File: config.mk
export PLATFORM = ihp-sg13g2
export DESIGN_NAME = button_debounce
export DESIGN_NICKNAME = d
export VERILOG_FILES = /design/src/rtl/smooth_pkg.sv /design/src/rtl/debounce_chan.sv /design/src/rtl/button_debounce.sv
export SDC_FILE = /design/constraint.sdc
export NUM_CORES = 1
export LEC_CHECK = 0
export BUFFER_PORTS_ARGS = -buffer_cell sg13g2_buf_2
export CAP_MARGIN = 20
export CORE_MARGIN = 20
export CORE_UTILIZATION = 55
export DETAILED_ROUTE_END_ITERATION = 6
export PLACE_DENSITY = 0.89
export SYNTH_ARGS = -nofsm -noshare
export SYNTH_HDL_FRONTEND = slang
export SYNTH_HIERARCHICAL = 1
export SYNTH_SLANG_ARGS = --single-unit
File: constraint.sdc
create_clock -name clk -period 0.9 [get_ports clk]
set_input_delay 0.045 -clock clk [delete_from_list [all_inputs] [get_ports clk]]
set_output_delay 0.045 -clock clk [all_outputs]
set_load 0.01 [all_outputs]
File: src/rtl/smooth_pkg.sv
// Shared types and helpers for the button debounce block.
package smooth_pkg;

  // Which accepted transitions produce an event strobe.
  typedef enum logic [1:0] {
    EDGE_RISE = 2'd0,
    EDGE_FALL = 2'd1,
    EDGE_BOTH = 2'd2
  } edge_mode_e;

  // Legal parameter envelope.
  localparam int unsigned MIN_CHANNELS    = 1;
  localparam int unsigned MAX_CHANNELS    = 32;
  localparam int unsigned MIN_SYNC_STAGES = 2;
  localparam int unsigned MAX_SYNC_STAGES = 4;
  localparam int unsigned MIN_STABLE      = 1;
  localparam int unsigned MAX_STABLE      = 65535;

  // True when accepting new_level should raise the event strobe in this mode.
  function automatic logic edge_fires(input edge_mode_e mode, input logic new_level);
    logic fire;
    case (mode)
      EDGE_RISE: fire = new_level;
      EDGE_FALL: fire = !new_level;
      EDGE_BOTH: fire = 1'b1;
      default:   fire = 1'b0;
    endcase
    return fire;
  endfunction

endpackage

File: src/rtl/debounce_chan.sv
// One debounce channel: synchroniser, stability counter, accepted level and
// event strobe. A new synchronised value is accepted only after it has
// differed from the accepted level for STABLE_CYCLES consecutive unmasked
// clocks; any return to the accepted level restarts the count from zero.
module debounce_chan
  import smooth_pkg::*;
#(
  parameter int unsigned SYNC_STAGES   = 2,
  parameter int unsigned STABLE_CYCLES = 16,
  parameter edge_mode_e  EDGE_MODE     = EDGE_RISE
) (
  input  logic clk,
  input  logic reset,
  input  logic button_i,
  input  logic mask_i,
  output logic level_o,
  output logic pulse_o,
  output logic pulse_d_o
);

  localparam int unsigned      CNT_W    = $clog2(STABLE_CYCLES + 1);
  localparam logic [CNT_W-1:0] CNT_LAST = CNT_W'(STABLE_CYCLES - 1);

  logic [SYNC_STAGES-1:0] sync_q;
  logic                   synced;
  logic [CNT_W-1:0]       cnt_q, cnt_d;
  logic                   level_q, level_d;
  logic                   pulse_q, pulse_d;

  assign synced = sync_q[SYNC_STAGES-1];

  // Synchroniser chain; runs regardless of mask so it is warm when unmasked.
  always_ff @(posedge clk or negedge reset) begin
    if (!reset) begin
      sync_q <= '0;
    end else begin
      // NOTE: clocked state uses non-blocking assignments so every flop
      // samples the pre-edge value of its neighbours, giving a true shift.
      sync_q <= {sync_q[SYNC_STAGES-2:0], button_i};
    end
  end

  // Next-state logic for the stability counter, accepted level and strobe.
  always_comb begin
    // NOTE: every output of this block is assigned a default first so that
    // no path leaves it unassigned, which would otherwise infer a latch.
    cnt_d   = cnt_q;
    level_d = level_q;
    pulse_d = 1'b0;
    if (mask_i) begin
      cnt_d = '0;
    end else if (synced == level_q) begin
      cnt_d = '0;
    end else if (cnt_q == CNT_LAST) begin
      cnt_d   = '0;
      level_d = synced;
      pulse_d = edge_fires(EDGE_MODE, synced);
    end else begin
      cnt_d = cnt_q + 1'b1;
    end
  end

  // Counter, accepted level and strobe registers.
  always_ff @(posedge clk or negedge reset) begin
    if (!reset) begin
      cnt_q   <= '0;
      level_q <= 1'b0;
      pulse_q <= 1'b0;
    end else begin
      cnt_q   <= cnt_d;
      level_q <= level_d;
      pulse_q <= pulse_d;
    end
  end

  assign level_o   = level_q;
  assign pulse_o   = pulse_q;
  assign pulse_d_o = pulse_d;

endmodule

File: src/rtl/button_debounce.sv
// Multi-channel button debouncer: CHANNELS independent debounce channels plus
// a registered OR of all event strobes aligned with the strobes themselves.
module button_debounce
  import smooth_pkg::*;
#(
  parameter int unsigned CHANNELS      = 4,
  parameter int unsigned SYNC_STAGES   = 2,
  parameter int unsigned STABLE_CYCLES = 16,
  parameter edge_mode_e  EDGE_MODE     = EDGE_RISE
) (
  input  logic                clk,
  input  logic                reset,
  input  logic [CHANNELS-1:0] button,
  input  logic [CHANNELS-1:0] mask,
  output logic [CHANNELS-1:0] level,
  output logic [CHANNELS-1:0] pulse,
  output logic                pulse_any
);

  // Refuse to build with out-of-range parameters.
  if (CHANNELS < MIN_CHANNELS || CHANNELS > MAX_CHANNELS) begin : g_bad_channels
    $error("button_debounce: CHANNELS must be in 1..32");
  end
  if (SYNC_STAGES < MIN_SYNC_STAGES || SYNC_STAGES > MAX_SYNC_STAGES) begin : g_bad_sync
    $error("button_debounce: SYNC_STAGES must be in 2..4");
  end
  if (STABLE_CYCLES < MIN_STABLE || STABLE_CYCLES > MAX_STABLE) begin : g_bad_stable
    $error("button_debounce: STABLE_CYCLES must be in 1..65535");
  end
  if (!(EDGE_MODE inside {EDGE_RISE, EDGE_FALL, EDGE_BOTH})) begin : g_bad_mode
    $error("button_debounce: EDGE_MODE must be EDGE_RISE, EDGE_FALL or EDGE_BOTH");
  end

  logic [CHANNELS-1:0] pulse_next;
  logic                pulse_any_q;

  for (genvar i = 0; i < CHANNELS; i++) begin : g_chan
    debounce_chan #(
      .SYNC_STAGES  (SYNC_STAGES),
      .STABLE_CYCLES(STABLE_CYCLES),
      .EDGE_MODE    (EDGE_MODE)
    ) u_chan (
      .clk      (clk),
      .reset    (reset),
      .button_i (button[i]),
      .mask_i   (mask[i]),
      .level_o  (level[i]),
      .pulse_o  (pulse[i]),
      .pulse_d_o(pulse_next[i])
    );
  end

  // Summary strobe registered from the channels' next-state strobes so it
  // lands in the same cycle as the per-channel pulses.
  always_ff @(posedge clk or negedge reset) begin
    if (!reset) begin
      pulse_any_q <= 1'b0;
    end else begin
      pulse_any_q <= |pulse_next;
    end
  end

  assign pulse_any = pulse_any_q;

endmodule
# Word level (Yosys, flattened, before mapping)
# Cells that the tools add are included.
# classes
n_addsub	4
n_eq_ne	8
mux	24
bitwise_logic	8
n_reduce_logical	5
# op_table
op	count
$mux 5	12
$add 5x1->5 const B	4
$eq 5x4->1 const B	4
$mux 1	12
$reduce_and 3->1	4
$not 1->1	8
$eq 1x1->1	4
$reduce_or 4->1	1
# word_totals
ff_bits	37
inputBits	10
output_inout_bits	9

# Longest topological paths before layout
# Gate-level depths: netlist of the first run.
# logic_depth
word_depth	5
ltp_mapped	4

# Modules after synthesis
# The synthesis of the first run kept the hierarchy.
# by_module_without_submodules
mod	instances	cells_per_inst	area_each_um2	seq_area_each_um2
debounce_chan	4	28	631.4	440.9
button_debounce	1	2	63.5	49.0

# Worst setup path after synthesis of the first run
# OpenSTA, ideal clock, no wires.
# synth_path
kind	register -> register
startpoint	register g_chan[2].u_chan.cnt_q[0]
endpoint	register pulse_any_q (netlist: pulse_any)
t_arrival_ns	0.653
t_required_ns	0.784
path_slack_ns	0.131
stages_incl_launch_ff	5
path_buffers	0
synth_period_minus_slack_ns	0.769
cell_sequence	dfrbpq_1 nand4_1 nor3_2 and2_1 or4_1
# synth_via
elab_chain_cells	5
# synth_rtl
element	line_no	source
from (decl)	debounce_chan.sv:26	logic [CNT_W-1:0] cnt_q, cnt_d;
from (signal assigned)	debounce_chan.sv:70	cnt_q <= cnt_d;
$eq 5x4->1	debounce_chan.sv:54	end else if (cnt_q == CNT_LAST) begin
$mux 1	debounce_chan.sv:54	
$mux 1	debounce_chan.sv:52	end else if (synced == level_q) begin
$mux 1	debounce_chan.sv:50	if (mask_i) begin
net pulse_next[2]	button_debounce.sv:34	logic [CHANNELS-1:0] pulse_next;
$reduce_or 4->1	button_debounce.sv:59	pulse_any_q <= |pulse_next;
to (signal assigned)	button_debounce.sv:59	
to (decl)	button_debounce.sv:35	logic pulse_any_q;
# The timed path passes the listed nets, and every way through them passes these cells.
# A chain may end at the register's enable or synchronous reset.

# Worst setup path in the final report of the first run
# layout_path
startpoint	register g_chan[2].u_chan.cnt_q[3]
endpoint	register pulse_any_q (netlist: pulse_any)
# The elaborated chain is that of the path after synthesis.

==> qor.yml, run 1 <==
sta:
  fin_crit_sh: 0.9587
  hold_viol_final: 0
  setup_ws_ps: 37.14
  slew_headroom: 0.8904
  min_period_ps: 862.9
  fmax_mhz: 1159
  setup_violations: 0
  slew_violations: 0
  worst_pin_slew_ps: 274.8
  drv_fanout: 0
  fin_skew_ps: 5.736
global_route:
  grt_max_degree: 9
  grt-ovfl-total: 0
  antenna_found_initial: 0
  first_global_vias: 1002
  grt_pass1_wl_um: 5875
  track_usage: 0.04513
floorplan:
  die_w_um: 108.6
  start_util: 0.5911
  rows: 17
  taps: 0
  die_h_um: 108.6
  fp.coreArea_um2: 4380
  die-area_um2: 11800
  pin_count: 19
detailed_routing:
  drtIter0Drc: 48
  drt-pass1-iter-count: 4
  avgViaCountPerCell: 5.846
  wirelength_um: 3576
  drc: 0
  ant_nets: 0
  dr_total_vias: 947
  wl_per_cell_um: 22.07
layout:
  fillers: 182
  fin_util: 0.6914
  num_antenna_cells: 0
  syn2layout_area_growth_pct: 16.96
  layout_common_cells: "dfrbpq_1, buf_2, nor2_1"
  stdcell_area_um2: 3028
  fin_nets: 171
  final_common_cell: "dfrbpq_1"
  drive_gt1_frac: 0.2284
  final_cells: 162
placed_design:
  place_inst: 142
  dp_hpwl_um: 2708
  dp_slack_ps: -3.550
  place.gp.congestion: 0.5088
  port_buffers: 18
  place_area_um2: 2829
pwr:
  p_int_uw: 2483
  leakagePower_uw: 0.1048
  p_seq_frac: 0.781
  swShare: 0.1372
  pwr_density_cell_nw_per_um2: 950.3
  clockPowerShare: 0.187
  ir_worst_vdd_v: 0.01488
  p_switching_uw: 394.8
  totalPowerFinal_uw: 2878
  p_comb_frac: 0.032
clock_network:
  clk_latency_ps: 230
  cts_sinks: 37
  cts.htree.levels: 3
  path_clk_slew_ps: 60
  root_buffer: "buf_2"
  cts_tree: "done"
  cts-buffers-inserted: 9
  clk_path_buf_depth: 2
synthesis:
  yosys-top-cells-area: "dfrbpq_1, nor2_1, xor2_1, mux2_1, nor2b_1"
  synth_top_cell_by_area: "dfrbpq_1"
  syn_avg_cell_area_um2: 22.71
  synth_top_area_frac: 0.7001
  syn_inst: 114
  ys_seq_elements: 37
  yosys_warnings: 7
  yosysSeqAreaShare: 0.7001
  synth.distinct_cells: 14
  synth_nets: 124
  syn_area_um2: 2589
worst_setup_path:
  regToRegSetupSlack_ps: 40
  end_kind: "flip-flop"
  r2r_cells: 4
  worstSetupPathType: "reg2reg"
  r2r-end: "pulse_any"
  cp-start-kind: "flip-flop"
  r2r_start: "g_chan[2].u_chan/cnt_q[3]"
  worst_ep_required_time_ps: 1020
  crit_fanout: 2
  cp.arrival_ps: 980
min_path:
  min_path_type: "in2async"
outcome:
  status: "completed"
run:
  max_cap_viol_count: 0
cell usage after synthesis, drive strengths merged:
library cell   n
and2           4
dfrbpq        37
inv            4
mux2           4
nand2          8
nand3          4
nand4          4
nor2          20
nor2b          8
nor3           4
o21ai          4
or4            1
xnor2          4
xor2           8
metrics by stage:
stage	hold slack [ps]	setup TNS, ps
final	38.01	0
after global routing	20.64	-25.88
after CTS	29.83	0
after detailed placement	136.2	-3.550
after global placement	136.1	0
after floorplan	77.23	0
worst max path at each step:
stage	startpoint	end	slack (ps)	depth (start not counted)
after floorplan	g_chan[2].u_chan/cnt_q[0]	pulse_any	130	4
after global placement	g_chan[2].u_chan/cnt_q[0]	pulse_any	80	4
after detailed placement	g_chan[2].u_chan/cnt_q[0]	pulse_any	-4	4
after CTS	g_chan[2].u_chan/cnt_q[2]	pulse_any	2	4
after global routing	g_chan[2].u_chan/cnt_q[0]	pulse_any	-20	4
final	g_chan[2].u_chan/cnt_q[3]	pulse_any	40	4
sequential cells by signal (all words and copies together), names as in the netlist:
| name | cells |
|---|---|
| g_chan.u_chan/cnt_q | 20 |
| g_chan.u_chan/sync_q | 8 |
| g_chan.u_chan/level_o | 4 |
| g_chan.u_chan/pulse_o | 4 |
| pulse_any | 1 |
cell type report:
class | instances | area, µm² | share of cell area
clock inverters | 3 | 16.33 | 0.005392
clock buffers | 9 | 81.65 | 0.02696
flip-flops and latches | 37 | 1820 | 0.6010
multi-input cells | 73 | 754.8 | 0.2493
inverters | 4 | 21.77 | 0.007190
repair buffers | 36 | 333.9 | 0.1102
kinds of logic (layout without fill, tap and decap cells):
family                    Yosys count  in the layout  synth area share
AOI/OAI and AO/OA                   4              4           0.01402
xor gates and xnor gates           12             12           0.06727
buffers and inverters               4             52          0.008409
DFF                                37             37            0.7001
muxes                               4              4           0.02803
and+or+nand+nor                    53             53            0.1822
power groups by stage:
stage | Combinational, µW | Sequential, µW | Clock, µW
after floorplan | 23.9 | 2280 | 0
after global placement | 74.1 | 2280 | 0
after detailed placement | 78.9 | 2280 | 0
after CTS | 89.8 | 2250 | 555
after global routing | 103 | 2240 | 621
final | 92.0 | 2250 | 539
per-layer routing:
metal / vias to the layer above / wire [µm] / global-route usage
Metal4: 0 / 99 / 0.001207
Metal2: 423 / 1912 / 0.1142
Metal5: - / 0 / 0
Metal1: 498 / - / -
Metal3: 26 / 1564 / 0.07079
worst max-delay path, cell delays in order, from the launching register on:
cell	delay, ps
dfrbpq_2	210
nand4_1	190
nor3_2	140
and2_1	130
or4_1	90
timing repair:
item / 4_1_cts / 5_1_grt
resized for setup: 2 / 2
setup buffers: 0 / 4
hold buffers: 4 / 0
setup endpoints to repair: 1 / 2
pin swaps: 2 / 5
hold endpoints to repair: 4 / 0
cloned: 0 / 0
Power figures use the tool's default switching activity.
==> inputs of run 2 (changes only) <==
--- a/config.mk
+++ b/config.mk
@@ -11,6 +11,7 @@
 export CORE_UTILIZATION = 55
 export DETAILED_ROUTE_END_ITERATION = 6
 export PLACE_DENSITY = 0.89
+export RECOVER_POWER = 25
 export SYNTH_ARGS = -nofsm -noshare
 export SYNTH_HDL_FRONTEND = slang
 export SYNTH_HIERARCHICAL = 1
==> qor.yml, run 2 (same netlist as run 1, synthesis figures left out) <==
layout:
  drive_gt1_frac: 0.2099  # -0.01852
  largest-register: "g_chan.u_chan/cnt_q"
  fin_nets: 171  # unchanged
  fin_util: 0.6901  # -0.001243
  num_antenna_cells: 0  # unchanged
  syn2layout_area_growth_pct: 16.75
  largest_reg_flops: 20  # unchanged
  final_cells: 162  # unchanged
  final_common_cell: "dfrbpq_1"
  reg_top3: "g_chan.u_chan/cnt_q x20, g_chan.u_chan/sync_q x8"
  layout_common_cells: "dfrbpq_1, buf_2, nor2_1"
detailed_routing:
  wl_per_cell_um: 22.09  # about the same
  drt-pass1-iter-count: 4  # unchanged
  drc: 0  # unchanged
  dr_total_vias: 949  # +0.21%
  avgViaCountPerCell: 5.858  # +0.21%
  wirelength_um: 3578  # about the same
  drtIter0Drc: 62  # +29%
  ant_nets: 0  # unchanged
clock_network:
  cts.htree.levels: 3  # unchanged
  root_buffer: "buf_2"
  path_clk_slew_ps: 60  # about the same
  clk_latency_ps: 230  # about the same
  clk_path_buf_depth: 2  # unchanged
  cts_sinks: 37  # unchanged
  cts-buffers-inserted: 9  # unchanged
  cts_tree: "done"
min_path:
  min_from: "mask[3]"
  min_path_type: "in2reg"
  min_to: "g_chan[3].u_chan/pulse_o"
  hold_path_depth: 3
worst_setup_path:
  r2r_start: "g_chan[2].u_chan/cnt_q[3]"
  r2r-end: "pulse_any"
  slowest_delay_ps: 210  # about the same
  r2r_cells: 4  # unchanged
  worst_ep_required_time_ps: 1020  # about the same
  end_kind: "flip-flop"
  crit_slowest_cell: "dfrbpq_2"
  worstSetupPathType: "reg2reg"
  cp-start-kind: "flip-flop"
  crit_fanout: 2  # unchanged
  crit_chain: "nand4_1 -> nor3_2 -> and2_1 -> or4_1"
  regToRegSetupSlack_ps: 40  # about the same
  cp.arrival_ps: 970  # about the same
pwr:
  ir_worst_vdd_v: 0.01485  # -0.16%
  totalPowerFinal_uw: 2876  # about the same
  pwr_density_cell_nw_per_um2: 951.5  # +0.13%
  leakagePower_uw: 0.1045  # -0.20%
sta:
  fin_skew_ps: 5.705  # -0.03125 ps
  worst_pin_slew_ps: 269.3  # -5.482 ps
  hold_viol_final: 0  # unchanged
  min_period_ps: 857.8  # -5.054 ps
  setup_violations: 0  # unchanged
  slew_headroom: 0.8926  # +0.002187
  fin_crit_sh: 0.9531  # -0.005616
  fmax_mhz: 1166  # +0.59%
  slew_violations: 0  # unchanged
  drv_fanout: 0  # unchanged
global_route:
  antenna_found_initial: 0  # unchanged
  grt-ovfl-total: 0  # unchanged
  grt_pass1_wl_um: 5875  # unchanged
  grt_max_degree: 9  # unchanged
  first_global_vias: 1002  # unchanged
  track_usage: 0.04513  # unchanged
outcome:
  status: "completed"
floorplan:
  rows: 17  # unchanged
  pin_count: 19  # unchanged
  start_util: 0.5911  # unchanged
  die-area_um2: 11800  # unchanged
  fp.coreArea_um2: 4380  # unchanged
  die_w_um: 108.6  # unchanged
  taps: 0  # unchanged
  die_h_um: 108.6  # unchanged
placed_design:
  place.gp.congestion: 0.5088  # unchanged
  port_buffers: 18  # unchanged
  dp_hpwl_um: 2708  # unchanged
  place_inst: 142  # unchanged
run:
  max_cap_viol_count: 0  # unchanged
run 2: cell count changes in the layout (fill, tap and decap cells not counted):
cell and delta:
buf_1 +3, buf_2 -3
run 2: layout make-up:
type / count / area, µm²
flip-flops and latches: 37 / 1820
fillers: 184 / 1357
multi-input cells: 73 / 754.8
repair buffers: 36 / 328.4
clock buffers: 9 / 81.65
inverters: 4 / 21.77
clock inverters: 3 / 16.33
run 2: layer usage:
metal | part of all wire | GRT usage | vias to the layer above | wire (µm)
Metal4 | 0.028 | 0.001207 | 0 | 101
Metal2 | 0.54 | 0.1142 | 426 | 1927
Metal5 | 0 | 0 | - | 0
Metal3 | 0.43 | 0.07079 | 26 | 1549
Metal1 | - | - | 497 | -
run 2: through the flow:
stage | instance area, µm² | TNS, ps | worst slack [ps] | hold WS, ps
floorplan | 2589 | 0 | 131.1 | 77.23
global placement | 2829 | 0 | 80.85 | 136.1
detailed placement | 2829 | -3.550 | -3.550 | 136.2
CTS | 2996 | 0 | 1.628 | 29.83
global route | 3023 | -25.88 | -15.20 | 20.64
finish | 3023 | 0 | 42.19 | 39.25
run 2: worst max-delay path: cells and delay by family (launching register included):
family	cells	cell delay (ps)
AND/OR/NAND/NOR	4	550
flip-flops	1	210
run 2: worst max path at each step:
stage                                    startpoint  slack, ps         to  depth (start not counted)
after global placement    g_chan[2].u_chan/cnt_q[0]         80  pulse_any                          4
after CTS                 g_chan[2].u_chan/cnt_q[2]          2  pulse_any                          4
after global routing      g_chan[2].u_chan/cnt_q[0]        -20  pulse_any                          4
after detailed placement  g_chan[2].u_chan/cnt_q[0]         -4  pulse_any                          4
after floorplan           g_chan[2].u_chan/cnt_q[0]        130  pulse_any                          4
final                     g_chan[2].u_chan/cnt_q[3]         40  pulse_any                          4
run 2: repair_timing:
action,CTS,global route
hold buffers,4,0
endpoints found under the hold margin,4,0
setup buffers,0,4
resized for setup,2,2
pin swaps,2,5
setup endpoints to repair,1,2
run 2: power by group:
group	internal (µW)	switching, µW
clock	207	332
combinational	39.4	51.1
sequential	2230	11.9
total	2480	395
==> inputs of run 3 (changes only) <==
--- a/config.mk
+++ b/config.mk
@@ -5,7 +5,7 @@
 export SDC_FILE = /design/constraint.sdc
 export NUM_CORES = 1
 export LEC_CHECK = 0
-export BUFFER_PORTS_ARGS = -buffer_cell sg13g2_buf_2
+export BUFFER_PORTS_ARGS = -buffer_cell sg13g2_buf_4
 export CAP_MARGIN = 20
 export CORE_MARGIN = 20
 export CORE_UTILIZATION = 55
==> qor.yml, run 3 (same netlist as run 1, synthesis figures left out) <==
pwr:
  p_comb_frac: 0.034  # +0.003
  clockPowerShare: 0.191  # +0.004
  p_int_uw: 2486  # +0.22%
  p_seq_frac: 0.776  # -0.005
  swShare: 0.1414  # +0.004024
  pwr_density_cell_nw_per_um2: 929.1  # -2.4%
  p_switching_uw: 409.4  # +3.6%
  ir_worst_vdd_v: 0.004483  # -70%
  leakagePower_uw: 0.1009  # -3.5%
sta:
  fin_crit_sh: 0.9576  # +0.004465
  hold_ws_ps: 34.45  # -4.798 ps
  min_period_ps: 861.8  # +4.018 ps
  worst_pin_slew_ps: 250.5  # -18.82 ps
  setup_violations: 0  # unchanged
  drv_fanout: 0  # unchanged
  slew_headroom: 0.9001  # +0.007507
  fin_skew_ps: 4.850  # -0.8549 ps
  setup_ws_ps: 38.17  # -4.018 ps
  rsz0062_at_grt: "yes"
  hold_viol_final: 0  # unchanged
  slew_violations: 0  # unchanged
  fmax_mhz: 1160  # -0.47%
layout:
  fin_nets: 172  # +0.58%
  fin_util: 0.7117  # +0.02154
  syn2layout_area_growth_pct: 20.39
  largest_reg_flops: 20  # unchanged
  largest-register: "g_chan.u_chan/cnt_q"
  drive_gt1_frac: 0.1656  # -0.04423
  num_antenna_cells: 0  # unchanged
  final_common_cell: "dfrbpq_1"
  layout_common_cells: "dfrbpq_1, nor2_1, buf_1"
  final_cells: 163  # +0.62%
  reg_top3: "g_chan.u_chan/cnt_q x20, g_chan.u_chan/sync_q x8"
worst_setup_path:
  worstSetupPathType: "reg2reg"
  path_delay_family: "simple AND/OR/NAND/NOR gates"
  cp_num_buf_inv: 0  # unchanged
  r2r_cells: 4  # unchanged
  crit_slowest_cell: "dfrbpq_1"
  r2r_start: "g_chan[2].u_chan/cnt_q[1]"
  crit_chain: "nand4_1 -> nor3_2 -> and2_1 -> or4_1"
  crit_fanout: 4  # +2
  cp.arrival_ps: 980  # about the same
  cp-startpoint: "g_chan[2].u_chan/cnt_q[1]"
  end_kind: "flip-flop"
  slowest_delay_ps: 230  # +20 ps
  regToRegSetupSlack_ps: 40  # about the same
  worst_ep_required_time_ps: 1020  # about the same
  r2r-end: "pulse_any"
  cp-start-kind: "flip-flop"
detailed_routing:
  drt-pass1-iter-count: 4  # unchanged
  route.metal4.wl_um: 66  # -35%
  dr_total_vias: 927  # -2.3%
  wl_per_cell_um: 23.57  # +6.7%
  wirelength_um: 3842  # +7.4%
  drc: 0  # unchanged
  avgViaCountPerCell: 5.687  # -2.9%
  wl_metal3_um: 1567  # +1.2%
  drtIter0Drc: 85  # +37%
  wl_metal2_um: 2208  # +15%
  ant_nets: 0  # unchanged
floorplan:
  pin_count: 19  # unchanged
  rows: 17  # unchanged
  die_w_um: 108.6  # unchanged
  die_h_um: 108.6  # unchanged
  die-area_um2: 11800  # unchanged
  fp.coreArea_um2: 4380  # unchanged
  taps: 0  # unchanged
  start_util: 0.5911  # unchanged
placed_design:
  dp_hpwl_um: 2805  # +3.6%
  place.gp.congestion: 0.5043  # -0.88%
  port_buffers: 18  # unchanged
  dp_slack_ps: 48.05  # +51.60 ps
  place_inst: 141  # -0.70%
clock_network:
  cts.htree.levels: 3  # unchanged
  clk_path_buf_depth: 2  # unchanged
  cts-buffers-inserted: 9  # unchanged
  clk_latency_ps: 230  # about the same
  path_clk_slew_ps: 60  # about the same
  cts_tree: "done"
  root_buffer: "buf_2"
  cts_sinks: 37  # unchanged
global_route:
  grt_max_degree: 9  # unchanged
  grt-ovfl-total: 0  # unchanged
  antenna_found_initial: 0  # unchanged
  track_usage: 0.04875  # +0.003617
  first_global_vias: 984  # -1.8%
  grt_pass1_wl_um: 6105  # +3.9%
min_path:
  min_from: "mask[3]"
  hold_path_depth: 3  # unchanged
  min_to: "g_chan[3].u_chan/pulse_o"
  min_path_type: "in2reg"
run:
  max_cap_viol_count: 0  # unchanged
outcome:
  status: "completed"
run 3: changes by cell type in the layout (fill, tap and decap cells not counted), sizes merged:
cell         before  now
dlygate4sd3       4    5
dlygate4sd2       0    5
buf              41   36
run 3: how the worst max path moves through the flow:
stage	cells after the start	slack, ps	to
after floorplan	4	130	pulse_any
after global placement	4	80	pulse_any
after detailed placement	4	50	pulse_any
after CTS	4	30	pulse_any
after global routing	4	-20	pulse_any
final	4	40	pulse_any
run 3: final cells by class:
| class | instances | area, µm² |
|---|---|---|
| Clock buffer | 9 | 81.65 |
| Inverter | 4 | 21.77 |
| Sequential cell | 37 | 1820 |
| Fill cell | 173 | 1263 |
| Clock inverter | 3 | 16.33 |
| Timing Repair Buffer | 37 | 422.8 |
| Multi-Input combinational cell | 73 | 754.8 |
run 3: power by group through the flow:
stage / registers [µW] / clock network (µW) / logic, µW
4_1_cts: 2240 / 568 / 96.5
6_report: 2250 / 553 / 97.5
5_1_grt: 2240 / 631 / 108
3_5_place_dp: 2280 / 0 / 84.9
2_1_floorplan: 2280 / 0 / 23.9
3_3_place_gp: 2280 / 0 / 81.8
run 3: metrics by stage:
step / setup TNS (ps) / power (µW) / cell area [µm²]
3_5_place_dp: 0 / 2366 / 2916
3_3_place_gp: 0 / 2361 / 2916
5_1_grt: -16.59 / 2981 / 3117
4_1_cts: 0 / 2909 / 3079
2_1_floorplan: 0 / 2306 / 2589
6_report: 0 / 2896 / 3117
run 3: metal layers:
| layer | vias to the layer above | GRT usage | share of wire |
|---|---|---|---|
| Metal1 | 497 | - | - |
| Metal2 | 414 | 0.1275 | 0.57 |
| Metal5 | - | 0 | 0 |
| Metal3 | 16 | 0.07437 | 0.41 |
| Metal4 | 0 | 0 | 0.017 |
run 3: worst min-delay path, stage by stage:
cell and delay, ps:
buf_4 70, nor3_2 40, and2_1 80
run 3: what timing repair did:
| item | in CTS | in global routing |
|---|---|---|
| setup buffers | 0 | 5 |
| gates resized for setup | 0 | 4 |
| hold endpoints to repair | 4 | 2 |
| setup endpoints to repair | 0 | 2 |
| hold buffers | 4 | 1 |
